### src/rtl/instr_fetch_unit.sv
// Instruction fetch: owns the PC, waits RD_WAIT cycles for the async imem read,
// then presents the word to decode with valid/ready; supports redirect and sticky halt.
module instr_fetch_unit #(
  parameter logic [31:0] RESET_PC = 32'd0,
  parameter int unsigned PC_STEP  = 4,
  parameter int unsigned RD_WAIT  = 2,
  parameter int unsigned CNT_W    = 16
) (
  input  logic             clk,
  input  logic             rst_n,
  output logic [31:0]      imem_addr,
  input  logic [31:0]      imem_instr,
  output logic [31:0]      instr_out,
  output logic [31:0]      instr_pc,
  output logic             instr_valid,
  input  logic             instr_ready,
  input  logic             br_taken,
  input  logic [31:0]      br_target,
  input  logic             halt,
  output logic             halted,
  output logic             misalign,
  output logic [CNT_W-1:0] fetch_count
);

  localparam logic [3:0]  WAIT_INIT = 4'(RD_WAIT - 1);
  localparam logic [31:0] STEP      = 32'(PC_STEP);

  typedef enum logic [1:0] {
    S_FETCH = 2'b00,
    S_VALID = 2'b01,
    S_HALT  = 2'b10,
    S_BAD   = 2'b11
  } state_t;

  state_t           state_q, state_d;
  logic [31:0]      pc_q, pc_d;
  logic [3:0]       wait_q, wait_d;
  logic [31:0]      instr_q, instr_d;
  logic [31:0]      ipc_q, ipc_d;
  logic             mis_q, mis_d;
  logic [CNT_W-1:0] cnt_q, cnt_d;
  logic             redirect;

  assign redirect = br_taken && !halt && (state_q == S_FETCH || state_q == S_VALID);

  always_comb begin
    state_d = state_q;
    pc_d    = pc_q;
    wait_d  = wait_q;
    instr_d = instr_q;
    ipc_d   = ipc_q;
    mis_d   = mis_q;
    cnt_d   = cnt_q;
    case (state_q)
      S_FETCH: begin
        if (halt) begin
          state_d = S_HALT;
        end else if (!br_taken) begin
          if (wait_q == 4'd0) begin
            instr_d = imem_instr;
            ipc_d   = pc_q;
            state_d = S_VALID;
          end else begin
            wait_d = wait_q - 4'd1;
          end
        end
      end
      S_VALID: begin
        if (halt) begin
          state_d = S_HALT;
        end else if (instr_ready) begin
          if (cnt_q != '1) cnt_d = cnt_q + CNT_W'(1);
          pc_d    = pc_q + STEP;
          wait_d  = WAIT_INIT;
          state_d = S_FETCH;
        end
      end
      S_HALT:  state_d = S_HALT;
      S_BAD:   state_d = S_HALT;
      default: state_d = S_HALT;
    endcase
    // A redirect overrides the sequential pc but keeps any handshake counted above.
    if (redirect) begin
      pc_d    = {br_target[31:2], 2'b00};
      wait_d  = WAIT_INIT;
      state_d = S_FETCH;
      mis_d   = mis_q | (br_target[1:0] != 2'b00);
    end
  end

  always_ff @(posedge clk or negedge rst_n) begin
    if (!rst_n) begin
      state_q <= S_FETCH;
      pc_q    <= RESET_PC;
      wait_q  <= WAIT_INIT;
      instr_q <= 32'd0;
      ipc_q   <= 32'd0;
      mis_q   <= 1'b0;
      cnt_q   <= '0;
    end else begin
      state_q <= state_d;
      pc_q    <= pc_d;
      wait_q  <= wait_d;
      instr_q <= instr_d;
      ipc_q   <= ipc_d;
      mis_q   <= mis_d;
      cnt_q   <= cnt_d;
    end
  end

  assign imem_addr   = pc_q;
  assign instr_out   = instr_q;
  assign instr_pc    = ipc_q;
  assign instr_valid = (state_q == S_VALID);
  assign halted      = (state_q == S_HALT) || (state_q == S_BAD);
  assign misalign    = mis_q;
  assign fetch_count = cnt_q;

endmodule

### config.mk
export PLATFORM = asap7
export DESIGN_NAME = instr_fetch_unit
export DESIGN_NICKNAME = d
export VERILOG_FILES = /design/src/rtl/instr_fetch_unit.sv
export SDC_FILE = /design/constraint.sdc
export NUM_CORES = 1
export LEC_CHECK = 0
export BUFFER_PORTS_ARGS = -buffer_cell BUFx2_ASAP7_75t_R
export CAP_MARGIN = 25
export CORE_AREA = 1.5 1.5 15.4 15.6
export CORNER = TC
export CTS_CLUSTER_DIAMETER = 20
export DETAILED_ROUTE_END_ITERATION = 8
export DIE_AREA = 0 0 16.9 17.1
export PLACE_DENSITY_LB_ADDON = 0.1
export SLEW_MARGIN = 20
export SYNTH_ARGS = -nofsm -noshare
export SYNTH_HDL_FRONTEND = slang
export SYNTH_SLANG_ARGS = --single-unit
### constraint.sdc
# times in ps, capacitances in fF
create_clock -name clk -period 760 [get_ports clk]
set_clock_uncertainty 20 [all_clocks]
set_input_delay 76 -clock clk [delete_from_list [all_inputs] [get_ports clk]]
set_output_delay 76 -clock clk [all_outputs]
set_load 2 [all_outputs]
# ---- Word level (Yosys, flattened, before mapping)
# Cells that the tools add are included.
dict set report totals {
  register_bits 119
  in_bits 69
  out_inout_bits 115
  wordCells 61
}
dict set report classes {
  addsub 3
  n_eq_ne 13
  n_mux 18
  bitwise 3
  n_reduce_logical 17
}
# cell n
set op_table {}
lappend op_table {{two-way mux 32 bit} 4}
lappend op_table {{adder 32 x 3 -> 32 bit, second input constant} 1}
lappend op_table {{two-way mux 4 bit} 6}
lappend op_table {{adder 16 x 1 -> 16 bit, second input constant} 1}
lappend op_table {{!= test 16 bit, second input constant} 1}
lappend op_table {{two-way mux 2 bit} 6}
lappend op_table {{!= test 3 bit, second input constant} 3}
lappend op_table {{one-hot mux 4 bit (2 select lines)} 1}
lappend op_table {{AND reduction 4 bit} 2}
lappend op_table {{one-hot mux 2 bit (3 select lines)} 1}
lappend op_table {{AND reduction 3 bit} 2}
lappend op_table {{AND reduction 6 bit} 1}
lappend op_table {{nonzero test 2 bit} 3}
lappend op_table {{== test 2 bit, second input constant} 2}
lappend op_table {{logical NOT 4 bit} 1}
lappend op_table {{!= test 4 x 1 -> 1 bit, second input constant} 1}
lappend op_table {{!= test 4 x 3 -> 1 bit, second input constant} 1}
lappend op_table {{!= test 4 bit, second input constant} 1}
lappend op_table {{subtractor 4 x 1 -> 4 bit, second input constant} 1}
lappend op_table {{!= test 3 x 1 -> 1 bit, second input constant} 1}
lappend op_table {{!= test 3 x 2 -> 1 bit, second input constant} 1}
lappend op_table {{nonzero test 3 bit} 1}
lappend op_table {{== test 2 x 1 -> 1 bit, second input constant} 1}
lappend op_table {{logical AND 1 bit} 2}
lappend op_table {{7 further kinds} 9}

# ---- Longest topological paths before layout
# Gate-level depths: netlist of the first run.
dict set report logic_depth {
  depth_word 6
  mapped_depth 7
  mapped_depth_nobuf 6
}

# ---- Worst setup path after synthesis of the first run
# Ideal clock, no wire load.
dict set report synth_path {
  path_type {reg-to-reg}
  start {register pc_q[2], in the netlist imem_addr[2]}
  end {register pc_q[19], in the netlist imem_addr[19]}
  setup_time_ps 8.5
  arrival_time_ps 304.7
  slack_ps 426.8
  path_stages_with_launch 6
  cell_sequence {DFFASRHQNx1 OR4x1 OR3x1 OR5x1 XNOR2x1 AO222x2}
}
dict set report synth_between {
  elab_chain_len 5
}
# element line
set synth_lines {}
lappend synth_lines {{start: declaration} 36} ;# logic [31:0] pc_q, pc_d;
lappend synth_lines {{start signal: assignment} 102} ;# pc_q <= pc_d;
lappend synth_lines {{adder 32 x 3 -> 32 bit} 73} ;# pc_d = pc_q + STEP;
lappend synth_lines {{two-way mux 32 bit} 71} ;# end else if (instr_ready) begin
lappend synth_lines {{two-way mux 32 bit} 69} ;# if (halt) begin
lappend synth_lines {{two-way mux 32 bit} 54} ;# case (state_q)
lappend synth_lines {{two-way mux 32 bit} 83} ;# if (redirect) begin
# Every way passes these cells. The select of a mux whose other input is x is not followed.
# A chain may end at the register's enable or synchronous reset.

# ---- Final worst setup path of the first run
dict set report layout_path {
  start {register wait_q[0]}
  end {register instr_q[2], in the netlist instr_out[2]}
}
dict set report layout_between {
  elab_chain_len 2
}
# element line
set layout_lines {}
lappend layout_lines {{start: declaration} 37} ;# logic [3:0] wait_q, wait_d;
lappend layout_lines {{start signal: assignment} 103} ;# wait_q <= wait_d;
lappend layout_lines {{logical NOT 4 bit} 59} ;# if (wait_q == 4'd0) begin
lappend layout_lines {{AND reduction 4 bit (no line)} --}
lappend layout_lines {{end signal: assignment} 104} ;# instr_q <= instr_d;
lappend layout_lines {{end: declaration} 38} ;# logic [31:0] instr_q, instr_d;
# Every way passes these cells.

==> results of run 1 <==
## final timing paths
| kind | startpoint | endpoint | depth (start not counted) |
|---|---|---|---|
| setup / recovery | wait_q[0] | instr_out[2] | 5 |
| hold / removal | rst_n | instr_out[20] | 3 |
| setup reg to reg | wait_q[0] | instr_out[2] | 5 |
| hold reg to reg | fetch_count[15] | fetch_count[15] | 1 |
| max in group asynchronous | rst_n | wait_q[0] | 4 |
| min in group clk | br_target[28] | imem_addr[28] | 2 |
## layout make-up
| cell class | instances | share of cell area |
|---|---|---|
| Tap cell | 102 | 0.0267 |
| Multi-Input combinational cell | 334 | 0.305 |
| Inverter | 121 | 0.0475 |
| Clock inverter | 10 | 0.00773 |
| Tie cell | 119 | 0.0468 |
| Timing Repair Buffer | 200 | 0.137 |
| Sequential cell | 115 | 0.392 |
| Clock buffer | 22 | 0.0380 |
## cells in the final DEF (no fill, tap or decap), types with 7 or more instances in the layout
master,synthesis,final
TIEHIx1,1,115
OA21x2,40,40
XNOR2x2,10,10
AND2x2,42,42
AO221x1,7,7
OR4x1,24,24
INVx1,121,121
BUFx2,34,196
AO21x1,59,59
AO32x1,14,14
BUFx10,0,19
OAI21x1,8,8
OR5x1,8,8
AND3x1,11,11
OR2x2,7,7
NOR2x1,16,16
NAND2x1,38,38
OR3x1,19,19
DFFASRHQNx1,115,115
## worst register-to-register path, stage by stage, from the launching register on
cell	delay, ps
DFFASRHQNx1	76
AND4x1	52
AND4x1	112
BUFx6f	75
AND2x2	52
AO21x1	17
## metrics by stage
stage          utilization  cells  hold WS (ps)  worst slack, ps
3_3_place_gp         0.546    972          38.9              315
6_report             0.583   1023          5.58              335
5_1_grt              0.583   1023         0.216              324
4_1_cts              0.576   1013         0.180              336
3_5_place_dp         0.546    972          39.2              304
2_1_floorplan            -    725          29.3              427
## kinds of logic (layout without fill, tap and decap cells)
group	count (synthesis)	count (layout)
flops	115	115
other cells	2	119
xor+xnor	13	13
buf+inv	157	353
compound gates	144	144
simple gates	177	177
## synthesized netlist by cell type (11+ instances only)
cell type / instances / share of area
NOR2x1: 16 / 0.016
INVx1: 121 / 0.062
OR4x1: 24 / 0.029
AO32x1: 14 / 0.019
BUFx2: 34 / 0.029
AO21x1: 59 / 0.060
AND3x1: 11 / 0.011
DFFASRHQNx1: 115 / 0.51
OR3x1: 19 / 0.019
OA21x2: 40 / 0.048
AND2x2: 42 / 0.043
NAND2x1: 38 / 0.039
## registers in the layout, summed over array words and instances, names as in the netlist
signal,count
misalign,1
instr_out,32
fetch_count,16
state_q,2
imem_addr,30
wait_q,4
instr_pc,30
## layer usage
| layer | up-vias | routed length, um | part of all wire |
|---|---|---|---|
| M4 | 133 | 219 | 0.10 |
| M1 | 2486 | - | - |
| M2 | 3703 | 772 | 0.36 |
| M6 | 0 | 0 | 0 |
| M7 | - | 0 | 0 |
| M3 | 506 | 1030 | 0.48 |
| M5 | 0 | 110 | 0.052 |
## power breakdown
part | leakage [nW] | switching (mW) | internal (mW)
clock network | 7.26 | 0.0798 | 0.120
logic | 68.7 | 0.0129 | 0.00921
registers | 17.1 | 0.00168 | 0.106
## what timing repair did
item                                    4_1_cts  5_1_grt
endpoints found under the setup margin        0        0
endpoints found under the hold margin         9       20
hold buffers                                  9        8
==> impl_metrics.py, run 1 <==
metrics = {
    "outcome": {
        "status": "finished clean",
    },
    "worst_setup_path": {
        "crit_required_ps": 802,
        "cpMostUsedCell": "AND4x1",
        "crit_arrival_ps": 467,
        "critical_path_buf_inv_count": 1,
        "crit_fanout": 73,
        "path_delay_family": "simple AND/OR/NAND/NOR gates",
        "cp_slowest_cell": "AND4x1",
        "reg2reg_slack_ps": 335,
        "critPathMaxStageDelay_ps": 112,
        "critPathLaunchType": "flip-flop",
        "worstSetupEndpointType": "flip-flop",
        "critPathKind": "reg2reg",
        "crit_chain": "AND4x1, AND4x1, BUFx6f, AND2x2, AO21x1",
    },
    "sta": {
        "rsz0062_at_grt": "false",
        "hold_viol_final": 0,
        "setup_viol_count_final": 0,
        "relSlewSlack": 0.263,
        "fin_tns_setup_ps": 0,
        "min_period_ps": 425,
        "tightestPinTransition_ps": 236,
        "slew_viol_final": 0,
        "clock.fmax_mhz": 2350,
        "period_share": 0.559,
    },
    "clock_network": {
        "h-tree-depth": 4,
        "post_cts_resized": 0,
        "numCtsBuffers": 17,
        "clock_path_buffers": 2,
        "cts_tree": "done",
        "clockRootBuffer": "BUFx4",
        "insertion_delay_ps": 83,
        "clk_pin_slew_ps": 15,
        "postCtsSetupBuffers": 0,
        "clock-sinks": 115,
    },
    "routing": {
        "dr.first_iter.drc_count": 223,
        "ant_nets": 0,
        "vias_per_cell": 6.67,
        "vias": 6828,
        "wire_per_inst_um": 2.08,
        "dr.pass1.iters": 4,
        "drc": 0,
        "wirelength_mm": 2.13,
    },
    "floorplanning": {
        "placementRows": 51,
        "dieArea_um2": 289,
        "fp.dieH_um": 17.1,
        "start_util": 0.448,
        "dieWidth_um": 16.9,
        "num_io_pins": 184,
        "core_um2": 191,
    },
    "grt": {
        "grt_max_degree": 74,
        "use_m3": 0.171,
        "grt_pass1_wl_mm": 3.30,
        "grt_overflow_total": 0,
        "first_global_vias": 6213,
        "track_usage": 0.0888,
        "busiest_layer": "M2",
        "use_m4": 0.0325,
        "grt.m2_usage": 0.199,
    },
    "synth": {
        "synthesis.area_um2": 85.6,
        "synth_comb_area_leader": "simple AND/OR/NAND/NOR gates",
        "synth-compound-area-share": 0.178,
        "yosys_warnings": 1,
        "syn-mean-instance-area_um2": 0.141,
        "ys_async_sr_fraction": 1.00,
        "ys_seq_area_frac": 0.510,
        "synth_ff_type": "DFFASRHQNx1",
        "synth_cell_types": 31,
        "ys_seq_elements": 115,
        "synthAdderAreaFrac": 0,
        "synthCells": 608,
        "synth_xor_xnor_area_share": 0.0249,
        "synthSimpleGateAreaFrac": 0.194,
    },
    "power_and_ir_drop": {
        "p_total_uw": 329,
        "p_leak_nw": 93.0,
        "power.density_mw_per_mm2": 2960,
        "vdd_drop_max_mv": 1.30,
    },
    "place": {
        "gp_congestion": 0.565,
        "hpwl_mm": 1.59,
        "placed_cell_area_um2": 104,
        "io_buffers": 179,
    },
    "final_layout": {
        "area_growth_pct": 30.1,
        "diodes": 0,
        "fillerInstances": 1076,
        "layout.area.seq_um2": 43.6,
        "fin_nets": 977,
        "multi_input_area_um2": 33.9,
        "final_cell_area_um2": 111,
        "drive_gt1_frac": 0.367,
    },
    "min_path": {
        "hold_class": "in2async",
    },
    "job": {
        "max-cap-violations": 0,
    },
}
(Power assumes the default switching activity.)
==> run 2: changes to the inputs <==
==> constraint.sdc (replaced) <==
# times in ps, capacitances in fF
create_clock -name clk -period 430 [get_ports clk]
set_clock_uncertainty 20 [all_clocks]
set_input_delay 43 -clock clk [delete_from_list [all_inputs] [get_ports clk]]
set_output_delay 43 -clock clk [all_outputs]
set_load 2 [all_outputs]
==> run 2 against run 1 <==
  * Cell count up 13%
  * Hold slack got worse by 0.99 ps
  * Clock-buffer cell count rose by 3
  * Critical endpoint is now imem_addr[31]
==> impl_metrics.py, run 2 (synthesis gave the netlist of run 1 again) <==
metrics = {
    "final_layout": {
        "diodes": 0,
        "final_util": 0.637,
        "multi_input_area_um2": 33.9,
        "fin_cells": 1158,
        "final_cell_mix": "325 x BUFx2, 121 x INVx1, 115 x DFFASRHQNx1, 115 x TIEHIx1, 59 x AO21x1",
        "fillerInstances": 1042,
        "layout.cells.most_common": "BUFx2",
        "final_cell_area_um2": 122,
        "largest_register_ffs": 32,
        "fin_nets": 1114,
        "drive_gt1_frac": 0.448,
        "area_growth_pct": 42.3,
        "layout.area.seq_um2": 43.6,
    },
    "routing": {
        "dr.pass1.iters": 4,
        "wire_per_inst_um": 1.99,
        "wirelength_mm": 2.30,
        "drc": 0,
        "vias_per_cell": 6.40,
        "dr.first_iter.drc_count": 206,
        "vias": 7412,
        "ant_nets": 0,
    },
    "grt": {
        "grt_pass1_wl_mm": 3.57,
        "grt_overflow_total": 0,
        "grt_max_degree": 73,
        "first_global_vias": 6928,
        "track_usage": 0.0959,
    },
    "sta": {
        "rsz0062_at_grt": "false",
        "relSlewSlack": 0.393,
        "period_share": 0.861,
        "clock.fmax_mhz": 2700,
        "fin_tns_setup_ps": 0,
        "min_period_ps": 370,
        "tightestPinTransition_ps": 194,
        "hold_viol_final": 0,
        "slew_viol_final": 0,
        "setup_viol_count_final": 0,
    },
    "min_path": {
        "hold_class": "in2reg",
        "hp-start": "br_target[19]",
    },
    "clock_network": {
        "cts_tree": "done",
        "clock_path_buffers": 2,
        "h-tree-depth": 4,
        "clk_pin_slew_ps": 15,
        "postCtsSetupBuffers": 0,
        "clock-sinks": 115,
        "clockRootBuffer": "BUFx4",
        "numCtsBuffers": 17,
        "insertion_delay_ps": 83,
    },
    "worst_setup_path": {
        "r2r_start": "imem_addr[2]",
        "crit_fanout": 9,
        "critPathLaunchType": "flip-flop",
        "setup.worst_path.start": "imem_addr[2]",
        "worstSetupEndpointType": "flip-flop",
        "critPathKind": "reg2reg",
        "crit_required_ps": 485,
        "crit_arrival_ps": 425,
    },
    "power_and_ir_drop": {
        "p_leak_nw": 104,
        "power.density_mw_per_mm2": 5110,
        "p_total_uw": 622,
        "vdd_drop_max_mv": 2.64,
    },
    "floorplanning": {
        "core_um2": 191,
        "start_util": 0.448,
        "fp.dieH_um": 17.1,
        "placementRows": 51,
        "num_io_pins": 184,
        "dieWidth_um": 16.9,
        "dieArea_um2": 289,
    },
    "place": {
        "gp_congestion": 0.552,
        "io_buffers": 179,
        "dp.cells": 979,
        "placed_cell_area_um2": 105,
        "hpwl_mm": 1.63,
    },
    "job": {
        "max-cap-violations": 0,
    },
    "outcome": {
        "status": "finished clean",
    },
}
run 2: per-stage QoR:
| step | setup WS, ps | hold slack, ps |
|---|---|---|
| floorplan | 96.8 | -3.67 |
| global placement | 74.4 | 38.7 |
| detailed placement | 70.7 | 38.4 |
| CTS | 61.5 | 0.352 |
| global route | 50.5 | 0.167 |
| finish | 59.6 | 4.58 |
run 2: critical path, cell delays in order, from the launching register on:
cell,delay (ps)
DFFASRHQNx1,81
OR4x1,64
OR3x1,50
BUFx3,35
OR4x1,41
AO21x1,21
AO221x1,28
BUFx2,20
run 2: worst paths after layout:
kind / slack [ps] / to / cells after the start
setup / recovery: 60 / imem_addr[31] / 7
hold / removal: 5 / imem_addr[19] / 4
setup reg to reg: 60 / imem_addr[31] / 7
hold reg to reg: 39 / fetch_count[15] / 1
max in group asynchronous: 284 / imem_addr[2] / 7
min in group asynchronous: 5 / wait_q[0] / 5
run 2: metal layers:
layer / vias to the layer above / global-route usage / wire [um]
M4: 114 / 0.0339 / 244
M6: 0 / 0 / 0
M3: 529 / 0.199 / 1160
M2: 4010 / 0.205 / 806
M5: 0 / 0.0304 / 91
M7: - / 0 / 0
M1: 2759 / - / -
run 2: final cells by class:
| class | count | share of cell area |
|---|---|---|
| well taps | 102 | 0.0244 |
| clock inverters | 5 | 0.00347 |
| inverters | 121 | 0.0435 |
| flip-flops and latches | 115 | 0.358 |
| tie cells | 119 | 0.0428 |
| repair buffers | 337 | 0.209 |
| clock buffers | 25 | 0.0404 |
| multi-input cells | 334 | 0.279 |
run 2: power by group:
part	switching (mW)	internal, mW
Combinational	0.0281	0.0309
Clock	0.135	0.239
Sequential	0.00298	0.187
run 2: timing repair:
item / in CTS / in global routing
endpoints found under the hold margin: 118 / 4
hold buffers: 143 / 4
resized for setup: 0 / 0
==> run 3: changes to the inputs <==
--- a/config.mk
+++ b/config.mk
@@ -9,6 +9,7 @@
 export CAP_MARGIN = 25
 export CORE_AREA = 1.5 1.5 15.4 15.6
 export CORNER = TC
+export CTS_BUF_LIST = BUFx4_ASAP7_75t_R BUFx8_ASAP7_75t_R
 export CTS_CLUSTER_DIAMETER = 20
 export DETAILED_ROUTE_END_ITERATION = 8
 export DIE_AREA = 0 0 16.9 17.1
==> run 3 against run 2 <==
  * Total power shrank 14%
  * Non-clock buffer count decreased by 18
  * Clock-buffer cell count down 5
  * Flip-flop and latch count unchanged
  * Final area decreased by 2.5%
  * Global-route usage fell by 0.080 points
  * Critical path type unchanged
  * Critical endpoint is now imem_addr[21]
==> impl_metrics.py, run 3 (synthesis gave the netlist of run 1 again) <==
metrics = {
    "sta": {
        "tightestPinTransition_ps": 220,
        "setup_viol_count_final": 0,
        "clock.fmax_mhz": 2730,
        "rsz0062_at_grt": "false",
        "fin_tns_setup_ps": 0,
        "hold_viol_final": 0,
        "relSlewSlack": 0.313,
        "min_period_ps": 366,
        "period_share": 0.852,
        "slew_viol_final": 0,
    },
    "routing": {
        "ant_nets": 0,
        "vias_per_cell": 6.43,
        "wl_m2_um": 803,
        "wire_per_inst_um": 2.00,
        "drc": 0,
        "vias": 7333,
        "dr.first_iter.drc_count": 167,
        "dr.pass1.iters": 4,
        "wl_m3_mm": 1.15,
        "wirelength_mm": 2.28,
        "m4_length_um": 237,
    },
    "clock_network": {
        "h-tree-depth": 4,
        "cts_tree": "done",
        "insertion_delay_ps": 77,
        "numCtsBuffers": 17,
        "clock-sinks": 115,
        "postCtsSetupBuffers": 0,
        "clk_pin_slew_ps": 16,
        "clock_path_buffers": 2,
        "clockRootBuffer": "BUFx4",
    },
    "worst_setup_path": {
        "critPathLaunchType": "flip-flop",
        "crit_arrival_ps": 405,
        "reg2reg_slack_ps": 64,
        "crit_fanout": 17,
        "worstSetupEndpointType": "flip-flop",
        "critPathKind": "reg2reg",
        "crit_required_ps": 468,
    },
    "power_and_ir_drop": {
        "power.density_mw_per_mm2": 4490,
        "vdd_drop_max_mv": 2.39,
        "p_leak_nw": 99.4,
    },
    "final_layout": {
        "layout.cells.most_common": "BUFx2",
        "largest_register_ffs": 32,
        "fin_nets": 1096,
        "fillerInstances": 1041,
        "final_util": 0.621,
        "diodes": 0,
        "final_cell_mix": "309 x BUFx2, 121 x INVx1, 115 x DFFASRHQNx1, 115 x TIEHIx1, 59 x AO21x1",
        "drive_gt1_frac": 0.438,
        "area_growth_pct": 38.8,
    },
    "floorplanning": {
        "core_um2": 191,
        "dieArea_um2": 289,
        "start_util": 0.448,
        "placementRows": 51,
        "fp.dieH_um": 17.1,
        "num_io_pins": 184,
        "dieWidth_um": 16.9,
    },
    "grt": {
        "grt_max_degree": 73,
        "first_global_vias": 6856,
        "track_usage": 0.0951,
        "grt_overflow_total": 0,
        "grt_pass1_wl_mm": 3.55,
    },
    "job": {
        "max-cap-violations": 0,
    },
    "place": {
        "io_buffers": 179,
        "hpwl_mm": 1.63,
        "gp_congestion": 0.552,
    },
    "min_path": {
        "hold_class": "in2reg",
    },
    "outcome": {
        "status": "finished clean",
    },
}
[run 3: cell types whose count changed in the layout (fill, tap and decap cells not counted), sizes merged]
cell,before,now
BUF,362,339
INV,126,131
[run 3: through the flow]
| stage | power, mW | setup slack [ps] | hold WS, ps | instance area (um2) | std cells |
|---|---|---|---|---|---|
| after floorplan | 0.208 | 96.8 | -3.67 | 90.7 | 725 |
| after global placement | 0.229 | 74.4 | 38.7 | 105 | 979 |
| after detailed placement | 0.229 | 70.7 | 38.4 | 105 | 979 |
| after CTS | 0.534 | 66.5 | 0.222 | 118 | 1136 |
| after global routing | 0.551 | 52.4 | 0.779 | 119 | 1140 |
| final | 0.533 | 63.7 | 4.66 | 119 | 1140 |
[run 3: final cells by class]
| cell class | instances | area [um2] | area share |
|---|---|---|---|
| Tap cell | 102 | 2.97 | 0.0251 |
| Tie cell | 119 | 5.21 | 0.0438 |
| Multi-Input combinational cell | 334 | 33.9 | 0.286 |
| Clock inverter | 10 | 0.714 | 0.00602 |
| Sequential cell | 115 | 43.6 | 0.367 |
| Inverter | 121 | 5.29 | 0.0446 |
| Clock buffer | 20 | 3.43 | 0.0289 |
| Timing Repair Buffer | 319 | 23.6 | 0.199 |
[run 3: where the power goes]
group	internal (mW)	switching, mW
registers	0.187	0.00297
logic	0.0280	0.0274
clock network	0.160	0.128
total	0.375	0.158
[run 3: repair_timing]
action,CTS,global route
gates resized for setup,0,0
hold buffers,127,4
hold endpoints to repair,117,4
[run 3: metal layers]
layer  track usage  vias to the layer above  share of wire
M5          0.0316                        0          0.041
M1               -                     2723              -
M7               0                        -              0
M3           0.196                      520           0.50
M4          0.0330                      114           0.10
M2           0.204                     3976           0.35
M6               0                        0              0
[run 3: worst paths after layout]
| kind | start | endpoint | cells after the start |
|---|---|---|---|
| setup / recovery | state_q[0] | imem_addr[21] | 6 |
| hold / removal | br_target[18] | imem_addr[18] | 4 |
| setup reg to reg | state_q[0] | imem_addr[21] | 6 |
| hold reg to reg | fetch_count[15] | fetch_count[15] | 1 |
| max in group asynchronous | rst_n | fetch_count[2] | 5 |
| min in group asynchronous | rst_n | instr_pc[30] | 5 |
[run 3: critical path, stage by stage (launching register included)]
cell         delay, ps
DFFASRHQNx1         83
INVx1               34
AND5x1              94
BUFx3               44
AO21x1              24
AO32x1              26
BUFx2               19
